## config.mk

```make
export PLATFORM = asap7
export DESIGN_NAME = param_mc_cpu
export DESIGN_NICKNAME = d
export VERILOG_FILES = /design/src/rtl/param_mc_cpu_pkg.sv /design/src/rtl/param_mc_cpu_alu.sv /design/src/rtl/param_mc_cpu.sv
export SDC_FILE = /design/constraint.sdc
export NUM_CORES = 2
export LEC_CHECK = 0
export BUFFER_PORTS_ARGS = -buffer_cell BUFx2_ASAP7_75t_R
export CAP_MARGIN = 20
export CORE_MARGIN = 1
export CORE_UTILIZATION = 57
export CORNER = TC
export CTS_BUF_LIST = BUFx16f_ASAP7_75t_R
export CTS_CLUSTER_DIAMETER = 40
export DETAILED_ROUTE_END_ITERATION = 7
export HOLD_SLACK_MARGIN = 3.0
export PLACE_DENSITY_LB_ADDON = 0.3
export SLEW_MARGIN = 10
export SYNTH_ARGS = -nofsm -noshare
export SYNTH_HDL_FRONTEND = slang
export SYNTH_SLANG_ARGS = --single-unit
```

## constraint.sdc

```tcl
# times in ps, capacitances in fF
create_clock -name clk -period 1702 [get_ports clk]
set_input_delay 255.3 -clock clk [delete_from_list [all_inputs] [get_ports clk]]
set_output_delay 255.3 -clock clk [all_outputs]
set_load 0.5 [all_outputs]
```

## src/rtl/param_mc_cpu_pkg.sv

```systemverilog
// param_mc_cpu_pkg: opcodes, FSM states, instruction decode and ALU flag types
package param_mc_cpu_pkg;
    localparam logic [4:0] OP_MOV   = 5'b00001;
    localparam logic [4:0] OP_ADD   = 5'b00010;
    localparam logic [4:0] OP_SUB   = 5'b00011;
    localparam logic [4:0] OP_MUL   = 5'b00100;
    localparam logic [4:0] OP_LOAD  = 5'b01100;
    localparam logic [4:0] OP_STORE = 5'b01101;
    localparam logic [4:0] OP_DIN   = 5'b01110;
    localparam logic [4:0] OP_DOUT  = 5'b01111;
    localparam logic [4:0] OP_JUMP  = 5'b10000;
    localparam logic [4:0] OP_JZ    = 5'b10001;
    localparam logic [4:0] OP_HALT  = 5'b11111;
    typedef enum logic [2:0] {S_IDLE, S_FETCH, S_EXEC, S_WAIT_DIN, S_SEND, S_HALT} state_t;
    // rsrc2 is not a separate field: it aliases isrc[15:11]
    typedef struct packed {
        logic [4:0]  op;
        logic [4:0]  rdst;
        logic [4:0]  rsrc1;
        logic        imm;
        logic [15:0] isrc;
    } ir_t;
    typedef struct packed {
        logic z;
        logic c;
    } alu_flags_t;
    function automatic ir_t decode(input logic [31:0] w);
        return ir_t'(w);
    endfunction
endpackage

```

## src/rtl/param_mc_cpu_alu.sv

```systemverilog
// param_mc_cpu_alu: combinational mov/add/sub/mul with zero, carry/borrow and high product half
module param_mc_cpu_alu import param_mc_cpu_pkg::*; #(
    parameter int DATA_W = 16
) (
    input  logic [4:0]        op,
    input  logic              imm,
    input  logic [DATA_W-1:0] a,
    input  logic [DATA_W-1:0] b,
    output logic [DATA_W-1:0] res,
    output logic [DATA_W-1:0] hi,
    output alu_flags_t        fl
);
    logic [DATA_W:0]     sum;
    logic [DATA_W:0]     diff;
    logic [2*DATA_W-1:0] prod;
    always_comb begin
        sum  = {1'b0, a} + {1'b0, b};
        diff = {1'b0, a} - {1'b0, b};
        prod = (2*DATA_W)'(a) * (2*DATA_W)'(b);
        res  = op == OP_ADD ? sum[DATA_W-1:0] :
               op == OP_SUB ? diff[DATA_W-1:0] :
               op == OP_MUL ? prod[DATA_W-1:0] : imm ? b : a;
        hi   = prod[2*DATA_W-1:DATA_W];
        fl.c = op == OP_SUB ? diff[DATA_W] : sum[DATA_W];
        fl.z = res == '0;
    end
endmodule

```

## src/rtl/param_mc_cpu.sv

```systemverilog
// param_mc_cpu: multi-cycle accumulator-style core with loadable imem, dmem and din/dout handshakes
module param_mc_cpu import param_mc_cpu_pkg::*; #(
    parameter int DATA_W     = 16,
    parameter int NUM_GPR    = 32,
    parameter int IMEM_DEPTH = 16,
    parameter int DMEM_DEPTH = 16
) (
    input  logic                          clk,
    input  logic                          sys_rst,
    input  logic                          run,
    input  logic                          prog_we,
    input  logic [$clog2(IMEM_DEPTH)-1:0] prog_addr,
    input  logic [31:0]                   prog_data,
    input  logic [DATA_W-1:0]             din,
    input  logic                          din_valid,
    output logic                          din_ready,
    output logic [DATA_W-1:0]             dout,
    output logic                          dout_valid,
    input  logic                          dout_ready,
    output logic [$clog2(IMEM_DEPTH)-1:0] pc,
    output logic                          halted,
    output logic                          illegal
);
    localparam int PW = $clog2(IMEM_DEPTH);
    localparam int AW = $clog2(DMEM_DEPTH);
    localparam logic [5:0] NG = 6'(NUM_GPR);
    logic [31:0]       imem [IMEM_DEPTH];
    logic [DATA_W-1:0] dmem [DMEM_DEPTH];
    logic [DATA_W-1:0] gpr [32];
    state_t            state, nxt;
    logic [31:0]       ir;
    ir_t               d;
    logic [DATA_W-1:0] sgpr, a, b, res, hi, wd, dwd;
    logic              z_q, c_q, gwe, dwe;
    alu_flags_t        fl;
    logic [AW-1:0]     da;
    logic [PW-1:0]     pc_inc, tgt;
    // unimplemented registers read as zero
    function automatic logic [DATA_W-1:0] rd(input logic [4:0] i);
        return {1'b0, i} < NG ? gpr[i] : '0;
    endfunction
    always_comb begin
        d      = decode(ir);
        a      = rd(d.rsrc1);
        b      = d.imm ? DATA_W'(d.isrc) : rd(d.isrc[15:11]);
        da     = d.isrc[AW-1:0];
        tgt    = d.isrc[PW-1:0];
        pc_inc = pc + 1'b1;
        nxt    = run ? S_FETCH : S_IDLE;
        gwe    = state == S_EXEC && {1'b0, d.rdst} < NG &&
                 (d.op inside {OP_MOV, OP_ADD, OP_SUB, OP_MUL, OP_LOAD});
        wd     = d.op == OP_LOAD ? dmem[da] : res;
        dwe    = (state == S_EXEC && d.op == OP_STORE) || (state == S_WAIT_DIN && din_valid);
        dwd    = state == S_WAIT_DIN ? din : a;
    end
    param_mc_cpu_alu #(.DATA_W(DATA_W)) u_alu (
        .op (d.op),
        .imm(d.imm),
        .a  (a),
        .b  (b),
        .res(res),
        .hi (hi),
        .fl (fl)
    );
    // memories are never cleared; a reset edge blocks any pending dmem write
    always_ff @(posedge clk) begin
        if (prog_we && (state == S_IDLE || state == S_HALT)) imem[prog_addr] <= prog_data;
        if (dwe && !sys_rst) dmem[da] <= dwd;
    end
    always_ff @(posedge clk) begin
        if (sys_rst) begin
            state      <= S_IDLE;
            pc         <= '0;
            ir         <= '0;
            sgpr       <= '0;
            z_q        <= 1'b0;
            c_q        <= 1'b0;
            dout       <= '0;
            dout_valid <= 1'b0;
            din_ready  <= 1'b0;
            halted     <= 1'b0;
            illegal    <= 1'b0;
            for (int i = 0; i < 32; i++) gpr[i] <= '0;
        end else begin
            if (gwe) gpr[d.rdst] <= wd;
            case (state)
                S_IDLE: if (run) state <= S_FETCH;
                S_FETCH: begin
                    ir    <= imem[pc];
                    state <= S_EXEC;
                end
                S_EXEC: begin
                    state <= nxt;
                    pc    <= pc_inc;
                    case (d.op)
                        OP_MOV, OP_LOAD, OP_STORE: ;
                        OP_ADD, OP_SUB: begin
                            z_q <= fl.z;
                            c_q <= fl.c;
                        end
                        OP_MUL: begin
                            z_q  <= fl.z;
                            sgpr <= hi;
                        end
                        OP_DIN: begin
                            state     <= S_WAIT_DIN;
                            pc        <= pc;
                            din_ready <= 1'b1;
                        end
                        OP_DOUT: begin
                            state      <= S_SEND;
                            pc         <= pc;
                            dout       <= dmem[da];
                            dout_valid <= 1'b1;
                        end
                        OP_JUMP: pc <= tgt;
                        OP_JZ: if (z_q) pc <= tgt;
                        OP_HALT: begin
                            state  <= S_HALT;
                            pc     <= pc;
                            halted <= 1'b1;
                        end
                        default: illegal <= 1'b1;
                    endcase
                end
                S_WAIT_DIN: if (din_valid) begin
                    din_ready <= 1'b0;
                    pc        <= pc_inc;
                    state     <= nxt;
                end
                S_SEND: if (dout_ready) begin
                    dout_valid <= 1'b0;
                    pc         <= pc_inc;
                    state      <= nxt;
                end
                default: ;
            endcase
        end
    end
endmodule

```

==> results.txt <==
The flow ran to the end, and the final reports show no timing, DRC or antenna violations. The final hold slack came out at approximately 53 ps. The final critical path takes up 93.82% of the cycle.

The clock reaches the later pin of the worst-skew pair after 101 ps. The largest incremental delay on the critical path came out at roughly 110 ps. The share of total power dissipated in combinational logic is between 50% and 60%. Leaving out fill and tap cells, the most frequent cell in the layout is AO21x1_ASAP7_75t_R. The tool flagged a number of max-cap violations equal to 0. The post-detailed-route via-to-cell ratio is 8.587. The area of all placed cells without fillers came out at 1096 µm². The worst max-slew margin expressed relative to the limit is 5.057%. The global-route usage over all layers came out at 14.93%. For the worst setup path, the data required time is 1788 ps. The number of setup buffers added after CTS is 0. The endpoint type of the worst setup path is a flop. The remaining global-route overflow came out at 0.

Ranked by total cell area, the synthesized netlist is headed by DFFHQNx1_ASAP7_75t_R (36%), AO21x1_ASAP7_75t_R (14%), NAND2x1_ASAP7_75t_R (7.5%). The data arrival time of the worst path is roughly 1700 ps. The final hold violation count was 0. The share of the core filled with cells is 57.19%. The number of instances resized during post-cts repair came out at 0. The number of slew-limit violations in the final report is 0.

The height of the die is approximately 46 µm. The net count after synthesis is 9,555. The number of top-level pins came out at 82. After layout, the minimum clock period comes to 1597 ps. The main flop type after synthesis is DFFHQNx1_ASAP7_75t_R. Summed over all instances, the cell type with the most area after synthesis is DFFHQNx1_ASAP7_75t_R. The number of search-and-repair iterations in the first detailed-routing pass is 5.

The final net count came out at about 9,000. The post-detailed-route wirelength per cell came out at 2.919 µm. The net switching share of the total power came out at 38.33%. The path class of the tightest hold or removal check is flop to flop. For this run, the number of Yosys warnings is 1. The initial utilization of the core area, before any placement, comes to 57.22%. The worst setup skew after layout came out at 14.58 ps. The hold buffer count at cts came out at 0.

The fraction of registers with async set/reset came out at 0%. After clock tree synthesis, the clock-pin slew on the worst setup and hold paths is ~18 ps. The width of the die came out at 45.85 µm. The global routing usage on M3 is between 30% and 40%.

The total instance count after detailed placement came out at 9,158. The fraction of synthesized cell area taken by the top area cell type came out at 35.65%. Setup repair after global routing left no endpoint under its margin. Global routing used between 4 and 5% of the available M4 tracks. The cell sitting at the root of the clock tree is a BUFx16f_ASAP7_75t_R. The setup slack after placement came out at 227.3 ps. After global routing, the most crowded layer is M2.

The post-synthesis area per instance is 0.1164 µm². The standard cell area after detailed placement came out at 1061 µm². The type of the setup path with the least slack is flop to flop.

The largest individual stage delay along the critical path comes from the cell DFFHQNx3_ASAP7_75t_R. In this run, CTS created clock tree buffers numbering 76. The remaining routing DRC violations is 0. The worst setup path is launched from a flop. The maximum clock path buffer count came out at 3. The highest fanout seen on the critical path is between 80 and 90. TritonCTS built the clock tree.

The post-route setup TNS is 0 ps. After synthesis the cells add up to approximately 1100 µm². The number of endpoints failing setup at the final stage came out at 0.

The non-filler instance count after layout came out at between 9,000 and 10,000. In this run the static leakage power is 1015 nW. The share of cells above drive strength 1 is 22.81%.

The half-perimeter wire length after placement is 16.88 mm. The via count of the first global-routing pass came out at 69,290. The worst-case IR drop observed on VDD is between 2 and 3 mV. In this design, the critical path's most frequently occurring cell is MAJx2_ASAP7_75t_R. The number of fillers in the final layout came out at about 9,900. The number of diodes came out at 0. The count of clock tree sinks is 1,340.

The maximum number of pins on one net before global-route repair is 209. The count of mapped cells out of synthesis is about 9,400. The number of unique standard cell types used by synthesis is 44.

At the end of routability-driven placement, the weighted congestion stood at 0.6150. The register share of total power came out at 34.0%. The synthesized design contains 1,340 register bits. The total length of routed wires came out at 27.15 mm. The signed area change from the synthesized netlist to the final layout is -0.06003%.

The DRC violation total after the first TritonRoute iteration is 2,192. The total power per unit cell area is 3978 nW/µm². The share of total power in the clock network is roughly 16%. The total of buffers placed on input and output ports came out at slightly above 80. The top cell types in the final layout, fill and taps aside, are AO21x1_ASAP7_75t_R (1,786), DFFHQNx1_ASAP7_75t_R (1,328), INVx1_ASAP7_75t_R (1,080). The net switching power figure is about 1.7 mW. The pin slew with the least headroom to its limit came out at 303.8 ps. The internal power summed over all cells is 2.686 mW. The placeable core region is roughly 1900 µm². The total vias in the final route came out at roughly 80,000. The M2 demand-to-capacity share in global routing is about a third. The power after layout is 4.358 mW. The die covers approximately 2100 µm². The achievable clock frequency is 626.2 MHz.

The floorplan has 162 rows. The dominant delay contributor by cell family on the critical path is adder cells. The sequential fraction of the synthesis area came out at 35.65%.

The number of buffers and inverters on the critical path is 6. The worst setup slack after layout is 105.2 ps. Once detail routing completed, the nets flagged for antenna violations numbered 0. The first global-routing pass estimated 39.85 mm of wire. The H-tree was split into 3 levels.
-- Yosys cell counts, drive strengths merged (2+ instances only) --
master / n
AO21: 1786
DFFHQN: 1340
INV: 1078
NAND2: 946
BUF: 845
OR3: 642
NOR2: 617
OA211: 543
AND2: 508
OA21: 419
XNOR2: 93
AND3: 89
FA: 83
OAI21: 58
AOI21: 48
AO32: 35
OR2: 34
MAJ: 33
OR4: 32
AOI211: 31
XOR2: 26
AO221: 25
AO33: 25
OR5: 18
AOI221: 11
OAI22: 11
AND4: 8
OA33: 5
AOI22: 4
NAND3: 4
NOR3: 4
AND5: 3
OA22: 3
AO211: 2
AO31: 2
OA31: 2
-- final cells by class --
type	count	area (µm²)	area share (%)
flip-flops and latches	1340	391.0	35.69
well taps	406	11.84	1.081
inverters	1078	47.36	4.323
multi-input cells	6151	594.9	54.30
clock inverters	60	7.057	0.6441
repair buffers	187	18.02	1.645
clock buffers	79	25.34	2.313
-- metal layers --
metal / wire [µm] / up-vias
M7: 3 / -
M6: 44 / 3
M5: 681 / 35
M4: 3782 / 439
M3: 13200 / 5870
M2: 9436 / 43710
M1: - / 29810
-- registers in the layout, summed over array words and instances (netlist names) --
name,cells
d,32
din_ready,1
dmem,256
dout,16
dout_valid,1
gpr,512
halted,1
illegal,1
imem,512
pc,4
state,3
z_q,1
-- final timing paths --
kind	cells past startpoint	end	slack [ps]	startpoint
worst max-delay path	33	gpr[12][14]	105	d[12]
worst min-delay path	1	dmem[3][14]	53	dmem[3][14]
worst min register to register	1	dmem[3][14]	53	dmem[3][14]
worst max register to register	33	gpr[12][14]	105	d[12]
-- power groups by stage --
stage / clock network (mW) / logic [mW] / registers (mW)
6_report: 0.697 / 2.18 / 1.48
5_1_grt: 0.723 / 2.26 / 1.49
4_1_cts: 0.697 / 2.15 / 1.48
3_5_place_dp: 0 / 2.14 / 1.51
3_3_place_gp: 0 / 2.13 / 1.51
2_1_floorplan: 0 / 1.96 / 1.47
-- kinds of logic (layout without fill, tap and decap cells) --
kind of cell	count (synthesis)	in the layout	synth area share, %
AO/OA/AOI/OAI	3011	3011	27.24
AND/OR/NAND/NOR	2905	2905	23.35
buffers and inverters	1923	1404	10.08
flip-flops	1340	1340	35.65
XOR/XNOR	119	119	1.744
adder cells (fa/ha/maj)	116	116	1.941
No activity file was read; power rests on OpenSTA's default activity.
